--- config.mk ---
export PLATFORM = ihp-sg13g2
export DESIGN_NAME = seq_muldiv
export DESIGN_NICKNAME = d
export VERILOG_FILES = /design/src/rtl/seq_muldiv.sv
export SDC_FILE = /design/constraint.sdc
export NUM_CORES = 1
export LEC_CHECK = 0
export BUFFER_PORTS_ARGS = -buffer_cell sg13g2_buf_1
export CAP_MARGIN = 20
export CORE_MARGIN = 22
export CORE_UTILIZATION = 55
export DETAILED_ROUTE_END_ITERATION = 6
export PLACE_DENSITY = 0.75
export SLEW_MARGIN = 20
export SYNTH_ARGS = -nofsm -noshare
export SYNTH_HDL_FRONTEND = slang
export SYNTH_SLANG_ARGS = --single-unit
--- constraint.sdc ---
create_clock -name clk -period 3.2 [get_ports clk]
set_input_delay 0.64 -clock clk [delete_from_list [all_inputs] [get_ports clk]]
set_output_delay 0.64 -clock clk [all_outputs]
set_load 0.02 [all_outputs]
--- src/rtl/seq_muldiv.sv ---
// Multi-cycle multiply/divide unit beside the combinational ALU: shift-add multiplier
// and restoring divider on operand magnitudes, with a final sign-fix cycle.
package seq_muldiv_pkg;
    typedef enum logic [3:0] {
        ALU_ADD  = 4'd0,
        ALU_SUB  = 4'd1,
        ALU_AND  = 4'd2,
        ALU_OR   = 4'd3,
        ALU_XOR  = 4'd4,
        ALU_SLT  = 4'd5,
        ALU_SLTU = 4'd6,
        ALU_SLL  = 4'd7,
        ALU_SRL  = 4'd8,
        ALU_SRA  = 4'd9,
        ALU_MUL  = 4'd10,
        ALU_DIV  = 4'd11,
        ALU_MOD  = 4'd12
    } e_alu_op;
endpackage

module seq_muldiv
    import seq_muldiv_pkg::*;
#(
    parameter int WORD = 8
) (
    input  logic            clk,
    input  logic            rst_n,
    input  logic            in_valid,
    output logic            in_ready,
    input  e_alu_op         op,
    input  logic            sign,
    input  logic [WORD-1:0] a,
    input  logic [WORD-1:0] b,
    output logic            out_valid,
    input  logic            out_ready,
    output logic [WORD-1:0] r,
    output logic [WORD-1:0] r_high,
    output logic            div_zero,
    output logic            overflow,
    output logic            illegal
);

    localparam int CW = $clog2(WORD) + 1;
    localparam logic [CW-1:0]   LAST_ITER = CW'(WORD - 1);
    localparam logic [WORD-1:0] MIN_NEG   = {1'b1, {(WORD-1){1'b0}}};

    typedef enum logic [1:0] {
        S_IDLE,
        S_CALC,
        S_FIX,
        S_DONE
    } e_state;

    e_state state_q, state_d;

    e_alu_op         op_q, op_d;
    logic            sign_q, sign_d;
    logic            neg_quot_q, neg_quot_d;
    logic            neg_rem_q, neg_rem_d;
    logic            b_zero_q, b_zero_d;
    logic            div_ovf_q, div_ovf_d;
    logic [WORD-1:0] a_orig_q, a_orig_d;
    logic [WORD-1:0] m_q, m_d;
    logic [WORD-1:0] hi_q, hi_d;
    logic [WORD-1:0] lo_q, lo_d;
    logic [CW-1:0]   cnt_q, cnt_d;
    logic [WORD-1:0] r_q, r_d;
    logic [WORD-1:0] r_high_q, r_high_d;
    logic            div_zero_q, div_zero_d;
    logic            overflow_q, overflow_d;
    logic            illegal_q, illegal_d;

    logic            op_legal;
    logic [WORD-1:0] a_abs, b_abs;
    logic [WORD:0]   mul_sum;
    logic [WORD:0]   rem_sh, rem_diff;
    logic [2*WORD-1:0] prod, prod_s;
    logic [WORD-1:0] quot_s, rem_s;
    logic            mul_ovf;

    assign op_legal = (op == ALU_MUL) || (op == ALU_DIV) || (op == ALU_MOD);

    // Magnitudes: the most negative value maps to 2^(WORD-1), still fits unsigned.
    assign a_abs = (sign && a[WORD-1]) ? -a : a;
    assign b_abs = (sign && b[WORD-1]) ? -b : b;

    assign mul_sum  = {1'b0, hi_q} + (lo_q[0] ? {1'b0, m_q} : '0);
    assign rem_sh   = {hi_q, lo_q[WORD-1]};
    assign rem_diff = rem_sh - {1'b0, m_q};

    assign prod    = {hi_q, lo_q};
    assign prod_s  = neg_quot_q ? -prod : prod;
    assign quot_s  = neg_quot_q ? -lo_q : lo_q;
    assign rem_s   = neg_rem_q ? -hi_q : hi_q;
    assign mul_ovf = sign_q ? (prod_s[2*WORD-1:WORD] != {WORD{prod_s[WORD-1]}})
                            : (prod_s[2*WORD-1:WORD] != '0);

    always_ff @(posedge clk or negedge rst_n) begin
        if (!rst_n) begin
            state_q <= S_IDLE;
        end else begin
            state_q <= state_d;
        end
    end

    always_comb begin
        state_d = state_q;
        case (state_q)
            S_IDLE: if (in_valid) state_d = op_legal ? S_CALC : S_FIX;
            S_CALC: if (cnt_q == LAST_ITER) state_d = S_FIX;
            S_FIX:  state_d = S_DONE;
            S_DONE: if (out_ready) state_d = S_IDLE;
            default: state_d = S_IDLE;
        endcase
    end

    always_comb begin
        in_ready  = (state_q == S_IDLE);
        out_valid = (state_q == S_DONE);
    end

    always_comb begin
        op_d       = op_q;
        sign_d     = sign_q;
        neg_quot_d = neg_quot_q;
        neg_rem_d  = neg_rem_q;
        b_zero_d   = b_zero_q;
        div_ovf_d  = div_ovf_q;
        a_orig_d   = a_orig_q;
        m_d        = m_q;
        hi_d       = hi_q;
        lo_d       = lo_q;
        cnt_d      = cnt_q;
        r_d        = r_q;
        r_high_d   = r_high_q;
        div_zero_d = div_zero_q;
        overflow_d = overflow_q;
        illegal_d  = illegal_q;
        case (state_q)
            S_IDLE: begin
                if (in_valid) begin
                    op_d       = op;
                    sign_d     = sign;
                    neg_quot_d = sign & (a[WORD-1] ^ b[WORD-1]);
                    neg_rem_d  = sign & a[WORD-1];
                    b_zero_d   = (b == '0);
                    div_ovf_d  = sign && (a == MIN_NEG) && (b == '1);
                    a_orig_d   = a;
                    hi_d       = '0;
                    cnt_d      = '0;
                    // Multiplier sits in lo and shifts out; dividend sits in lo and shifts into rem.
                    if (op == ALU_MUL) begin
                        m_d  = a_abs;
                        lo_d = b_abs;
                    end else begin
                        m_d  = b_abs;
                        lo_d = a_abs;
                    end
                end
            end
            S_CALC: begin
                cnt_d = cnt_q + 1'b1;
                if (op_q == ALU_MUL) begin
                    hi_d = mul_sum[WORD:1];
                    lo_d = {mul_sum[0], lo_q[WORD-1:1]};
                end else if (!rem_diff[WORD]) begin
                    hi_d = rem_diff[WORD-1:0];
                    lo_d = {lo_q[WORD-2:0], 1'b1};
                end else begin
                    hi_d = rem_sh[WORD-1:0];
                    lo_d = {lo_q[WORD-2:0], 1'b0};
                end
            end
            S_FIX: begin
                div_zero_d = 1'b0;
                overflow_d = 1'b0;
                illegal_d  = 1'b0;
                case (op_q)
                    ALU_MUL: begin
                        r_d        = prod_s[WORD-1:0];
                        r_high_d   = prod_s[2*WORD-1:WORD];
                        overflow_d = mul_ovf;
                    end
                    ALU_DIV, ALU_MOD: begin
                        if (b_zero_q) begin
                            r_d        = (op_q == ALU_DIV) ? '1 : a_orig_q;
                            r_high_d   = (op_q == ALU_DIV) ? a_orig_q : '1;
                            div_zero_d = 1'b1;
                        end else begin
                            r_d        = (op_q == ALU_DIV) ? quot_s : rem_s;
                            r_high_d   = (op_q == ALU_DIV) ? rem_s : quot_s;
                            overflow_d = div_ovf_q;
                        end
                    end
                    default: begin
                        r_d       = '0;
                        r_high_d  = '0;
                        illegal_d = 1'b1;
                    end
                endcase
            end
            default: ;
        endcase
    end

    always_ff @(posedge clk or negedge rst_n) begin
        if (!rst_n) begin
            op_q       <= ALU_ADD;
            sign_q     <= 1'b0;
            neg_quot_q <= 1'b0;
            neg_rem_q  <= 1'b0;
            b_zero_q   <= 1'b0;
            div_ovf_q  <= 1'b0;
            a_orig_q   <= '0;
            m_q        <= '0;
            hi_q       <= '0;
            lo_q       <= '0;
            cnt_q      <= '0;
            r_q        <= '0;
            r_high_q   <= '0;
            div_zero_q <= 1'b0;
            overflow_q <= 1'b0;
            illegal_q  <= 1'b0;
        end else begin
            op_q       <= op_d;
            sign_q     <= sign_d;
            neg_quot_q <= neg_quot_d;
            neg_rem_q  <= neg_rem_d;
            b_zero_q   <= b_zero_d;
            div_ovf_q  <= div_ovf_d;
            a_orig_q   <= a_orig_d;
            m_q        <= m_d;
            hi_q       <= hi_d;
            lo_q       <= lo_d;
            cnt_q      <= cnt_d;
            r_q        <= r_d;
            r_high_q   <= r_high_d;
            div_zero_q <= div_zero_d;
            overflow_q <= overflow_d;
            illegal_q  <= illegal_d;
        end
    end

    assign r        = r_q;
    assign r_high   = r_high_q;
    assign div_zero = div_zero_q;
    assign overflow = overflow_q;
    assign illegal  = illegal_q;

endmodule

--- ihp-sg13g2_excerpts/config.mk ---
# Some lines of ihp-sg13g2/config.mk
# A value set with ?= is a default, which the design's own settings replace.
export DONT_USE_CELLS += \
sg13g2_lgcp_1 \
sg13g2_sighold \
sg13g2_slgcp_1 \
sg13g2_dfrbp_2
export IO_PLACER_V ?= Metal2
export IO_PLACER_H ?= Metal3
export CORE_MARGIN ?= 17.5
export PLACE_DENSITY ?= 0.65
export MIN_ROUTING_LAYER    ?= Metal2
export MAX_ROUTING_LAYER    ?= Metal5
--- ihp-sg13g2_excerpts/tech.lef ---
# Some lines of ihp-sg13g2/lef/sg13g2_tech.lef
LAYER Metal2
  TYPE ROUTING ;
  DIRECTION VERTICAL ;
  PITCH 0.48 ;
  WIDTH 0.20 ;
END Metal2
LAYER Metal3
  TYPE ROUTING ;
  DIRECTION HORIZONTAL ;
  PITCH 0.42 ;
  WIDTH 0.20 ;
END Metal3
LAYER Metal4
  TYPE ROUTING ;
  DIRECTION VERTICAL ;
  PITCH 0.48 ;
  WIDTH 0.20 ;
END Metal4
LAYER Metal5
  TYPE ROUTING ;
  DIRECTION HORIZONTAL ;
  PITCH 0.42 ;
  WIDTH 0.20 ;
END Metal5
# Some lines of ihp-sg13g2/lef/sg13g2_stdcell.lef
SITE CoreSite
  CLASS CORE ;
  SIZE 0.48 BY 3.78 ;
END CoreSite
--- ihp-sg13g2_excerpts/setRC.tcl ---
# Some lines of ihp-sg13g2/setRC.tcl
# kohm/um and pF/um, for estimates until the routed wires are extracted.
set_layer_rc -layer Metal2 -resistance 2.53519E-03 -capacitance 1.69121E-04
set_layer_rc -layer Metal3 -resistance 1.54329E-03 -capacitance 1.82832E-04
set_layer_rc -layer Metal4 -resistance 6.31424E-04 -capacitance 1.66454E-04
set_layer_rc -layer Metal5 -resistance 6.84051E-04 -capacitance 8.57431E-05
set_wire_rc -signal -resistance 2.07259E-03 -capacitance 1.73072E-04
set_wire_rc -clock -resistance 2.48603E-03 -capacitance 1.44812E-04
--- ihp-sg13g2_excerpts/cells.lib ---
/* Parts of the Liberty data used for synthesis and timing (excerpt, values as in the source).
   Cells: for some kinds of gate, the type with the most total area after synthesis of the first
   run. It also covers part of the worst setup path after synthesis of the first run. Delay tables
   are given for some arcs of that path, cut to the rows and columns near its slews and loads. Of an
   arc's conditions, only those that set its delay on the path are kept. Everything else is left
   out. */
/* ihp-sg13g2/lib/sg13g2_stdcell_typ_1p20V_25C.lib */
library (sg13g2_stdcell_typ_1p20V_25C) {
  delay_model : table_lookup;
  capacitive_load_unit (1,pf);
  leakage_power_unit : "1pW";
  time_unit : "1ns";
  voltage_unit : "1V";
  nom_temperature : 25;
  nom_voltage : 1.2;
  operating_conditions (sg13g2_stdcell_typ_1p20V_25C) {
    process : 1;
    temperature : 25;
    voltage : 1.2;
  }
  lu_table_template (TIMING_DELAY_7x7ds1) {
    variable_1 : input_net_transition;
    variable_2 : total_output_net_capacitance;
  }
  cell (sg13g2_a221oi_1) {
    area : 14.5152;
    pin (Y) {
      direction : "output";
      function : "!((A1*A2)+(B1*B2)+C1)";
      timing () {
        related_pin : "A1";
        timing_sense : negative_unate;
        timing_type : combinational;
        when : "(A2 * !B1 * !B2 * !C1)";
        cell_fall (TIMING_DELAY_7x7ds1) {
          index_1 ("0.0186, 0.0966");
          index_2 ("0.001, 0.0234");
          values ( \
            "0.0513112, 0.151401", \
            "0.0874307, 0.193523" \
          );
        }
      }
    }
    pin (A1) {
      direction : "input";
      capacitance : 0.00296655;
    }
    pin (A2) {
      direction : "input";
      capacitance : 0.00300247;
    }
    pin (B1) {
      direction : "input";
      capacitance : 0.00292453;
    }
    pin (B2) {
      direction : "input";
      capacitance : 0.00302059;
    }
    pin (C1) {
      direction : "input";
      capacitance : 0.0028559;
    }
  }
  cell (sg13g2_dfrbpq_1) {
    area : 48.9888;
    cell_leakage_power : 510.516;
    pin (Q) {
      direction : "output";
      function : "IQ";
      timing () {
        related_pin : "CLK";
        timing_sense : non_unate;
        timing_type : rising_edge;
        cell_fall (TIMING_DELAY_7x7ds1) {
          index_1 ("0.0186, 0.0966, 0.174");
          index_2 ("0.001, 0.0234");
          values ( \
            "0.154285, 0.209118", \
            "0.191894, 0.246853", \
            "0.217177, 0.272107" \
          );
        }
      }
    }
    pin (CLK) {
      direction : "input";
      capacitance : 0.00276968;
    }
    pin (D) {
      direction : "input";
      capacitance : 0.00141962;
    }
    pin (RESET_B) {
      direction : "input";
      capacitance : 0.00508666;
    }
    ff (IQ,IQN) {
      clear : "RESET_B'";
      clocked_on : "CLK";
      next_state : "D";
    }
  }
  cell (sg13g2_mux2_2) {
    area : 19.9584;
    pin (X) {
      direction : "output";
      function : "(!S*A0)+(S*A1)";
      timing () {
        related_pin : "S";
        timing_sense : negative_unate;
        timing_type : combinational;
        when : "(A0 * !A1)";
        cell_fall (TIMING_DELAY_7x7ds1) {
          index_1 ("0.0966, 0.174, 0.3294");
          index_2 ("0.001, 0.0468");
          values ( \
            "0.193317, 0.272163", \
            "0.214624, 0.293276", \
            "0.245266, 0.323874" \
          );
        }
      }
    }
    pin (A0) {
      direction : "input";
      capacitance : 0.00277208;
    }
    pin (A1) {
      direction : "input";
      capacitance : 0.00287527;
    }
    pin (S) {
      direction : "input";
      capacitance : 0.00504218;
    }
  }
  cell (sg13g2_nand2_1) {
    area : 7.2576;
    cell_leakage_power : 81.2456;
    pin (Y) {
      direction : "output";
      function : "!(A*B)";
    }
    pin (A) {
      direction : "input";
      capacitance : 0.00288593;
    }
    pin (B) {
      direction : "input";
      capacitance : 0.00297812;
    }
  }
  cell (sg13g2_nand3b_1) {
    area : 12.7008;
    pin (Y) {
      direction : "output";
      function : "!(!A_N*B*C)";
      timing () {
        related_pin : "A_N";
        timing_sense : positive_unate;
        timing_type : combinational;
        cell_rise (TIMING_DELAY_7x7ds1) {
          index_1 ("0.0966, 0.174");
          index_2 ("0.001, 0.0234");
          values ( \
            "0.088347, 0.153572", \
            "0.109583, 0.17525" \
          );
        }
      }
    }
    pin (A_N) {
      direction : "input";
      capacitance : 0.00222256;
    }
    pin (B) {
      direction : "input";
      capacitance : 0.00297309;
    }
    pin (C) {
      direction : "input";
      capacitance : 0.00298984;
    }
  }
  cell (sg13g2_nor3_2) {
    area : 16.3296;
    pin (Y) {
      direction : "output";
      function : "!(A+B+C)";
      timing () {
        related_pin : "B";
        timing_sense : negative_unate;
        timing_type : combinational;
        cell_rise (TIMING_DELAY_7x7ds1) {
          index_1 ("0.0966, 0.174, 0.3294");
          index_2 ("0.001, 0.0468, 0.078");
          values ( \
            "0.0892436, 0.298488, 0.43628", \
            "0.103805, 0.324675, 0.46273", \
            "0.121817, 0.374676, 0.516109" \
          );
        }
      }
    }
    pin (A) {
      direction : "input";
      capacitance : 0.00575969;
    }
    pin (B) {
      direction : "input";
      capacitance : 0.0057518;
    }
    pin (C) {
      direction : "input";
      capacitance : 0.00557185;
    }
  }
  cell (sg13g2_o21ai_1) {
    area : 9.072;
    cell_leakage_power : 126.64;
    pin (Y) {
      direction : "output";
      function : "!((A1+A2)*B1)";
    }
    pin (A1) {
      direction : "input";
      capacitance : 0.00337155;
    }
    pin (A2) {
      direction : "input";
      capacitance : 0.0033406;
    }
    pin (B1) {
      direction : "input";
      capacitance : 0.00320963;
    }
  }
  cell (sg13g2_or2_2) {
    area : 10.8864;
    pin (X) {
      direction : "output";
      function : "(A+B)";
      timing () {
        related_pin : "A";
        timing_sense : positive_unate;
        timing_type : combinational;
        cell_fall (TIMING_DELAY_7x7ds1) {
          index_1 ("0.0186, 0.0966, 0.174");
          index_2 ("0.001, 0.0468, 0.078");
          values ( \
            "0.120569, 0.199018, 0.236608", \
            "0.151225, 0.230196, 0.268125", \
            "0.174911, 0.254961, 0.293035" \
          );
        }
      }
    }
    pin (A) {
      direction : "input";
      capacitance : 0.00245609;
    }
    pin (B) {
      direction : "input";
      capacitance : 0.00228363;
    }
  }
}
## Word level (Yosys, flattened, before mapping)

Index checks and enable logic that the tools add are counted.

- Bits in registers: 66
- Latch bits: 0
- Bits in writable memories: 0
- Memory bits (read-only): 0
- Memories kept: 0

- Add/subtract/negate cells: 8
- $mul: 0
- Divide/modulo/power cells: 0
- $lt $le $gt $ge: 0
- Equality and inequality tests: 16
- Shift-type cells: 0
- Muxes and demuxes: 37
- Bitwise gates (word level): 3
- Reductions and logical operators: 15

Operator list:

| kind | number |
|---|---|
| two-way mux 8 bit | 18 |
| one-hot mux 8 bit (2 select lines) | 4 |
| negator 8 bit | 4 |
| == test 4 bit (second input constant) | 6 |
| == test 8 bit (second input constant) | 2 |
| two-way mux 16 bit | 1 |
| negator 16 bit | 1 |
| adder 8 x 8 -> 9 bit | 1 |
| subtractor 9 x 8 -> 9 bit | 1 |
| zero test 8 bit | 1 |
| two-way mux 2 bit | 4 |
| inequality test 8 bit | 1 |
| one-hot mux 2 bit (4 select lines) | 1 |
| one-hot mux 4 bit (2 select lines) | 1 |
| nonzero test 8 bit | 1 |
| two-way mux 1 bit | 6 |
| adder 4 x 1 -> 4 bit (second input constant) | 1 |
| == test 2 bit (second input constant) | 2 |
| == test 4 x 3 -> 1 bit (second input constant) | 1 |
| logical AND 1 bit | 4 |
| two-way mux 4 bit | 1 |
| inequality test 2 bit (second input constant) | 2 |
| AND reduction 2 bit | 2 |
| AND reduction 3 bit | 1 |
| other kinds (10) | 12 |

## Depth between registers and ports, before layout

Gate-level depths: netlist of the first run.

- Depth after elaboration: 6
- Mapped depth: 12

## Worst setup path after synthesis of the first run

No wires, ideal clock.

- Path kind: flip-flop to flip-flop
- Start point: register m_q[1]
- End point: register hi_q[2]
- Setup time: 122 ps
- Arrival: 1553 ps
- Required time: 3078 ps
- Setup slack: 1525 ps
- Stages on the path, launching flop included: 11
- Path buffers: 1
- Cell sequence: dfrbpq_1 -> buf_16 -> nor2b_2 -> a221oi_1 -> and3_1 -> a221oi_1 -> nor3_2 -> mux2_2 -> or2_2 -> a221oi_1 -> nand3b_1

- Cells in the longest elaborated chain, start to end: 4
- Elaborated cells on any way between the ends: 6
- Classes of those cells: add/sub: 2; mux: 4

RTL lines:

| element | RTL line | RTL |
|---|---|---|
| from (decl) | 63 | `logic [WORD-1:0] m_q, m_d;` |
| from (signal assigned) | 232 | `m_q <= m_d;` |
| subtractor 9 x 8 -> 9 bit or two-way mux 8 bit (tied branches) | 89, 87 |  |
| two-way mux 8 bit or adder 8 x 8 -> 9 bit (tied branches) | 166, 87 |  |
| two-way mux 8 bit (*) | 163 | `if (op_q == ALU_MUL) begin` |
| one-hot mux 8 bit (2 select lines) (*) | 139 | `case (state_q)` |
| to (signal assigned) | 233 | `hi_q <= hi_d;` |
| to (decl) | 64 | `logic [WORD-1:0] hi_q, hi_d;` |

Mark *: on every way between the ends. The rest lies on a longest branch, timed or not.
A chain may end at the register's enable or synchronous reset.

## Final worst setup path of the first run

- Start point: register hi_q[2]
- End point: register hi_q[2]

- Cells in the longest elaborated chain, start to end: 4
- Elaborated cells on any way between the ends: 5
- Classes of those cells: add/sub: 2; mux: 3

RTL lines:

| element | RTL line | RTL |
|---|---|---|
| subtractor 9 x 8 -> 9 bit | 89 | `assign rem_diff = rem_sh - {1'b0, m_q};` |
| two-way mux 8 bit | 166 | `end else if (!rem_diff[WORD]) begin` |
| two-way mux 8 bit (*) | 163 |  |
| one-hot mux 8 bit (2 select lines) (*) | 139 |  |

Marked as above.

## Use of the excerpt's cells after synthesis of the first run

Instances and area:

| library cell | number | area of all instances (um^2) |
|---|---|---|
| dfrbpq_1 | 66 | 3233.3 |
| o21ai_1 | 104 | 943.5 |
| nand2_1 | 92 | 667.7 |
| a221oi_1 | 14 | 203.2 |
| nor3_2 | 2 | 32.7 |
| or2_2 | 3 | 32.7 |
| mux2_2 | 1 | 20.0 |
| nand3b_1 | 1 | 12.7 |
| other types (28) | 444 | 4689.0 |
| total | 727 | 9834.6 |

## Worst setup path after synthesis of the first run, arc by arc

No wires, ideal clock.

- Path kind: flip-flop to flip-flop
- Clock arrival at the launching flip-flop: 0.0000 ns

Arcs:

| library cell | timing arc | edges | input slew (ns) | fanout | load capacitance (pF) | cell delay (ns) | output arrival (ns) |
|---|---|---|---|---|---|---|---|
| dfrbpq_1 | CLK->Q | rise->fall | 0.0000 | 1 | 0.0168 | 0.1839 | 0.1839 |
| buf_16 | A->X | fall->fall | 0.0597 | 10 | 0.0322 | 0.0882 | 0.2721 |
| nor2b_2 | B_N->Y | fall->fall | 0.0234 | 2 | 0.0060 | 0.0788 | 0.3510 |
| a221oi_1 | A2->Y | fall->rise | 0.0281 | 2 | 0.0057 | 0.1644 | 0.5153 |
| and3_1 | C->X | rise->rise | 0.1414 | 2 | 0.0080 | 0.1682 | 0.6835 |
| a221oi_1 | A1->Y | rise->fall | 0.0525 | 3 | 0.0118 | 0.1167 | 0.8002 |
| nor3_2 | B->Y | fall->rise | 0.1167 | 4 | 0.0141 | 0.1536 | 0.9538 |
| mux2_2 | S->X | rise->fall | 0.1310 | 5 | 0.0154 | 0.2275 | 1.1813 |
| or2_2 | A->X | fall->fall | 0.0553 | 4 | 0.0119 | 0.1536 | 1.3350 |
| a221oi_1 | A1->Y | fall->rise | 0.0464 | 1 | 0.0022 | 0.1281 | 1.4631 |
| nand3b_1 | A_N->Y | rise->rise | 0.0990 | 1 | 0.0014 | 0.0902 | 1.5533 |

- Arrival: 1.5533 ns
- Required time: 3.0782 ns
- Setup slack: 1.5250 ns

==> results_dict.tcl, run 1 <==
set metrics [dict create \
    setup_tns_ns 0 \
    minimum_clock_period_after_layout_ns 1.88 \
    placeableCoreArea_um2 17700 \
    yosys_warnings 1 \
    ctsResizeCount 0 \
    layout-drive-gt1-share_pct 3.87 \
    total_leakage_power_nw 507 \
    pwr-share-clk_pct 14.2 \
    synth_fp_nets 752 \
    required_arrival_time_at_the_worst_endpoint_ns 3.41 \
    nNetsFinal 814 \
    run_status "finished with violations" \
    netlist_top_cells_area "dfrbpq_1 33%, o21ai_1 9.6%, nand2_1 6.8%" \
    ctsRootBufferMaster "buf_4" \
    maxCapViolations 0 \
    post-synth-top-area-cell "dfrbpq_1" \
    top_count_cell_post_synth "o21ai_1" \
    synth_simple_gate_area_share_pct 25.0 \
    ctsHoldBuffers 0 \
    violated_checks "max-fanout violations" \
    synth_top_area_share_pct 32.9 \
    clk-insertion-delay-late_ns 0.33 \
    grt_max_degree 17 \
    drt_iter0_markers 365 \
    detailedPlacementHpwl_um 16600 \
    tap_cells 0 \
    critical_path.max_fanout 6 \
    synthXorXnorAreaFrac_pct 8.41 \
    antennaDiodeCount 0 \
    syn_inst 727 \
    vias 5333 \
    pins_over_their_fanout_limit 1 \
    synth_compound_gate_area_share_pct 20.2 \
    synth_top_flop_cell "dfrbpq_1" \
    tritoncts "built" \
    dr.pass1.iters 4 \
    critical_path_class "reg -> reg" \
    global_route.usage.total_pct 9.13 \
    synth.cell_area_um2 9840 \
    intPower_mw 2.79 \
    antenna_violations_before_repair 0 \
    p_sw_mw 1.75 \
    finClkSkew_ns 0.00662 \
    vias_in_the_first_global_route 5240 \
    rsz_0062_raised_after_global_routing "false" \
    fin_crit_share_pct 58.9 \
    setup_viol_count_final 0 \
    portion_of_total_power_attributed_to_combinational_logic_pct 45.6 \
    clk_path_buf_depth 2 \
    rows 35 \
    area_delta_synth_final_pct 5.11 \
    synth-seq-cells 66 \
    seq_power_share_pct 40.2 \
    routedWlPerCell_um 25.9 \
    dieWidth_um 178 \
    power.total_mw 4.55 \
    post_synth_mux_area_share_pct 4.08 \
    clk_pin_slew_worst_paths_ns 0.03 \
    timing_worst_slew_pin_value_ns 0.500 \
    synthesis.area_per_instance_um2 13.5 \
    fp.dieH_um 178 \
    power_per_cell_area_nw_per_um2 440 \
    cts.htree.levels 4 \
    hold_viol_final 0 \
    setup_bufs_post_cts 0 \
    vias_per_cell 6.66 \
    cts.sinks 66 \
    floorplan.initialDensity_pct 55.7 \
    worst_hold_path_type "reg -> reg" \
    overflow 0 \
    synth_comb_area_leader "simple AND/OR/NAND/NOR gates" \
    fraction_of_the_yosys_area_taken_by_sequential_cells_pct 32.9 \
    worst_ep_arrival_time_ns 2.09 \
    slew_violations 0 \
    final_weighted_congestion_in_routability_driven_placement 0.512 \
    total_drc_errors_in_the_routed_layout 0 \
    max_clock_freq_mhz 531 \
    switching_share_pct 38.5 \
    start_kind "flip-flop" \
    finalWirelength_um 20800 \
    netlist_top_cells_count "104 x o21ai_1, 92 x nand2_1, 66 x dfrbpq_1, 55 x nor2_1, 50 x buf_1" \
    die-area_um2 31600 \
    top_level_ports 46 \
    worst_setup_path_end_kind "flip-flop" \
    ir_worst_vdd_uv 4300 \
    final.hold.worst_slack_ns 0.282 \
    worst_case_headroom_to_the_max_slew_limit_pct 80.1 \
    ant_nets 0 \
    grt_first_pass_wirelength_um 33200 \
    total_clock_buffers_created_by_cts 17 \
    count_of_buffers_from_port_buffering 45 \
    post_synth_cell_types 36 \
]
[state kept, by name (all words and copies together) (netlist names), 2 cells and up]
register,count
op_q,4
r_high,8
hi_q,8
state_q,2
m_q,8
a_orig_q,8
lo_q,8
r,8
cnt_q,4
[critical path, cell delays in order, from the launching register on]
cell,delay [ns]
dfrbpq_1,0.24
buf_1,0.19
inv_2,0.13
nand2_1,0.07
nand4_1,0.20
a22oi_1,0.23
nor4_1,0.10
mux2_2,0.18
or2_2,0.17
a221oi_1,0.15
nand3b_1,0.10
[power by group through the flow]
stage	clock, mW	combinational (mW)	sequential (mW)
floorplan	0	1.77	1.73
finish	0.645	2.07	1.83
global placement	0	1.99	1.83
global route	0.691	2.29	1.87
CTS	0.654	2.05	1.83
detailed placement	0	2.04	1.84
[path summary, 6_finish.rpt]
path / start / slack [ns] / to / cells after the start
min in group asynchronous: rst_n / 0.50 / cnt_q[2]$_DFFE_PN0P_ / 1
max in group asynchronous: rst_n / 1.86 / r_high[5]$_DFFE_PN0P_ / 4
max reg2reg: hi_q[2]$_DFFE_PN0P_ / 1.32 / hi_q[2]$_DFFE_PN0P_ / 10
max: hi_q[2]$_DFFE_PN0P_ / 1.32 / hi_q[2]$_DFFE_PN0P_ / 10
min reg2reg: r_high[0]$_DFFE_PN0P_ / 0.28 / r_high[0]$_DFFE_PN0P_ / 2
min: r_high[0]$_DFFE_PN0P_ / 0.28 / r_high[0]$_DFFE_PN0P_ / 2
[final cells by class]
type                    instances  area [um^2]
flip-flops and latches         66         3230
repair buffers                112          813
clock buffers                  17          392
clock inverters                14         76.2
fillers                       974         7320
multi-input cells             566         5680
inverters                      26          149
[placed cells by master, fill, tap and decap left out, drive strengths merged, types with 11 or more instances in the layout]
master | netlist | layout
nor3 | 21 | 21
mux2 | 22 | 22
nand3 | 24 | 24
o21ai | 104 | 104
inv | 26 | 40
nor2 | 56 | 56
a22oi | 33 | 33
a221oi | 14 | 14
nor2b | 20 | 20
a21oi | 41 | 41
xnor2 | 46 | 46
xor2 | 11 | 11
nand2 | 92 | 92
nand2b | 22 | 22
buf | 69 | 129
dfrbpq | 66 | 66
[logic make-up after synthesis]
family,count (synthesis)
simple gates,286
compound gates,201
buf+inv,95
flops,66
xor+xnor,57
mux,22
[per-stage QoR]
stage | worst slack (ns) | cell area, um^2 | cells | utilization, %
after floorplan | 1.52 | 9840 | 727 | -
after global placement | 1.30 | 9870 | 770 | 55.9
after detailed placement | 1.26 | 9870 | 770 | 55.9
after CTS | 1.35 | 10300 | 801 | 58.6
after global routing | 1.17 | 10300 | 801 | 58.6
final | 1.32 | 10300 | 801 | 58.6
[routing by layer]
| layer | track usage, % | share of wire, % | wire length (um) | vias up |
|---|---|---|---|---|
| Metal1 | - | - | - | 2689 |
| Metal2 | 23.2 | 51 | 10500 | 2444 |
| Metal3 | 14.4 | 44 | 9200 | 200 |
| Metal4 | 0.0145 | 5.1 | 1050 | 0 |
| Metal5 | 0 | 0 | 0 | - |
No activity file was read; power rests on OpenSTA's default activity.
==> run 2: changes to the inputs <==
==> constraint.sdc (replaced) <==
create_clock -name clk -period 1.8 [get_ports clk]
set_input_delay 0.36 -clock clk [delete_from_list [all_inputs] [get_ports clk]]
set_output_delay 0.36 -clock clk [all_outputs]
set_load 0.02 [all_outputs]
==> run 2 against run 1 <==
Compared with the run above:
- the flow still finishes with violations (max-fanout violations)
- final cell count increased by 4.7%
- critical endpoint is now overflow$_DFFE_PN0P_
- non-clock buffer count up 38
- worst setup slack got worse by 1.3 ns
- utilization is 1.8 points higher
- power grew 82%
- die area did not move
- fmax is 8.0% higher
- sequential power rose by 77%
==> results_dict.tcl, run 2 (same netlist as run 1, synthesis figures left out) <==
set metrics [dict create \
    run_status "finished with violations" \
    violated_checks "max-fanout violations" \
    minimum_clock_period_after_layout_ns 1.74 \
    start_kind "flip-flop" \
    finalCoreUtilization_pct 60.3 \
    top_level_ports 46 \
    placeableCoreArea_um2 17700 \
    worstReg2RegStart "lo_q[2]$_DFFE_PN0P_" \
    min_to "op_q[2]$_DFFE_PN0P_" \
    nNetsFinal 852 \
    drt_iter0_markers 528 \
    slew_violations 0 \
    critical_path.max_fanout 6 \
    floorplan.initialDensity_pct 55.7 \
    layoutNonFillerInstCount 839 \
    dieWidth_um 178 \
    vias 5560 \
    pins_over_their_fanout_limit 1 \
    ant_nets 0 \
    worst_case_headroom_to_the_max_slew_limit_pct 86.2 \
    final_common_cell "buf_1" \
    ctsHoldBuffers 0 \
    required_arrival_time_at_the_worst_endpoint_ns 2.02 \
    timing_worst_slew_pin_value_ns 0.346 \
    ctsRootBufferMaster "buf_4" \
    count_of_buffers_from_port_buffering 45 \
    critical_path.max_stage_delay_ns 0.27 \
    area_delta_synth_final_pct 8.26 \
    rsz_0062_raised_after_global_routing "true" \
    worst_ep_arrival_time_ns 1.96 \
    max_clock_freq_mhz 574 \
    dr.pass1.iters 5 \
    clk_path_buf_depth 2 \
    cpMaxStageDelayCell "or4_1" \
    worst_hold_path_type "in -> reg" \
    finClkSkew_ns 0.00732 \
    reg2reg_depth 10 \
    cts.sinks 66 \
    r2r_slack_ns 0.06 \
    fp.dieH_um 178 \
    total_leakage_power_nw 485 \
    layout.cells.most_common_list "141 x buf_1, 104 x o21ai_1, 92 x nand2_1, 65 x dfrbpq_1, 55 x nor2_1" \
    antenna_violations_before_repair 0 \
    maxCapViolations 0 \
    tap_cells 0 \
    total_clock_buffers_created_by_cts 17 \
    ir_worst_vdd_uv 11000 \
    critical_path_class "reg -> reg" \
    global_route.usage.total_pct 9.24 \
    layout-drive-gt1-share_pct 5.01 \
    min-delay-start "op[2]" \
    finalWirelength_um 21600 \
    routedWlPerCell_um 25.7 \
    whs_path_depth 3 \
    grt_first_pass_wirelength_um 33800 \
    hold_viol_final 0 \
    clk-insertion-delay-late_ns 0.33 \
    tritoncts "built" \
    die-area_um2 31600 \
    overflow 0 \
    timing.critical_path.cells "or4_1 > buf_1 > or4_1 > nor3_2 > mux2_1 > nand3_1 > o21ai_1 > nand3_1 > a22oi_1 > o21ai_1" \
    grt_max_degree 17 \
    rows 35 \
    clk_pin_slew_worst_paths_ns 0.04 \
    setup_viol_count_final 0 \
    worst_setup_path_end_kind "flip-flop" \
    dpl.cell_count 800 \
    vias_in_the_first_global_route 5338 \
    total_drc_errors_in_the_routed_layout 0 \
    antennaDiodeCount 0 \
    detailedPlacementHpwl_um 17300 \
    power_per_cell_area_nw_per_um2 779 \
    vias_per_cell 6.63 \
    reg2reg_to "overflow$_DFFE_PN0P_" \
    final_weighted_congestion_in_routability_driven_placement 0.525 \
    cts.htree.levels 4 \
    fin_crit_share_pct 96.9 \
]
==> run 2: stage by stage <==
stage	cell area (um^2)	power, mW	TNS, ns	worst slack (ns)	hold WS [ns]
after floorplan	9840	6.22	0	0.125	0.272
after global placement	10100	6.90	0	0.136	0.272
after detailed placement	10100	7.01	0	0.0701	0.279
after CTS	10600	8.19	0	0.0508	0.195
after global routing	10600	8.79	-0.0159	-0.00604	0.199
final	10600	8.29	0	0.0566	0.211
==> run 2: what timing repair did <==
action | 4_1_cts | 5_1_grt
hold endpoints to repair | 0 | 0
gates resized for setup | 0 | 2
setup buffers | 0 | 8
setup endpoints to repair | 0 | 5
==> run 2: worst max-delay path: cells and delay by family, from the launching register on <==
kind | cells | cell delay, ns
AND/OR/NAND/NOR | 5 | 0.86
AO/OA/AOI/OAI | 3 | 0.28
flip-flops | 1 | 0.24
multiplexers | 1 | 0.14
buffers and inverters | 1 | 0.10
==> run 2: worst max-delay path by stage <==
stage / start / end / slack, ns / cells past startpoint
2_1_floorplan: m_q[1]$_DFFE_PN0P_ / hi_q[2]$_DFFE_PN0P_ / 0.12 / 10
3_3_place_gp: lo_q[2]$_DFFE_PN0P_ / overflow$_DFFE_PN0P_ / 0.14 / 9
3_5_place_dp: lo_q[2]$_DFFE_PN0P_ / overflow$_DFFE_PN0P_ / 0.07 / 9
4_1_cts: lo_q[2]$_DFFE_PN0P_ / overflow$_DFFE_PN0P_ / 0.05 / 9
5_1_grt: lo_q[2]$_DFFE_PN0P_ / overflow$_DFFE_PN0P_ / -0.006 / 10
6_report: lo_q[2]$_DFFE_PN0P_ / overflow$_DFFE_PN0P_ / 0.06 / 10
==> run 2: cell type report <==
class | instances | area, um^2
fillers | 989 | 7010
flip-flops and latches | 66 | 3240
clock inverters | 14 | 76.2
repair buffers | 150 | 1110
clock buffers | 17 | 392
inverters | 26 | 149
multi-input cells | 566 | 5690
==> run 2: metal layers <==
layer   wire, um  up-vias  global-route usage [%]
Metal1         -     2777                       -
Metal4      1410       12                   0.377
Metal2     10700     2530                    23.4
Metal5        78        -                       0
Metal3      9360      241                    14.3
==> run 2: power breakdown <==
group / switching [mW] / internal (mW) / total, mW
Combinational: 2.31 / 1.57 / 3.88
Clock: 0.471 / 0.693 / 1.16
Sequential: 0.419 / 2.82 / 3.24
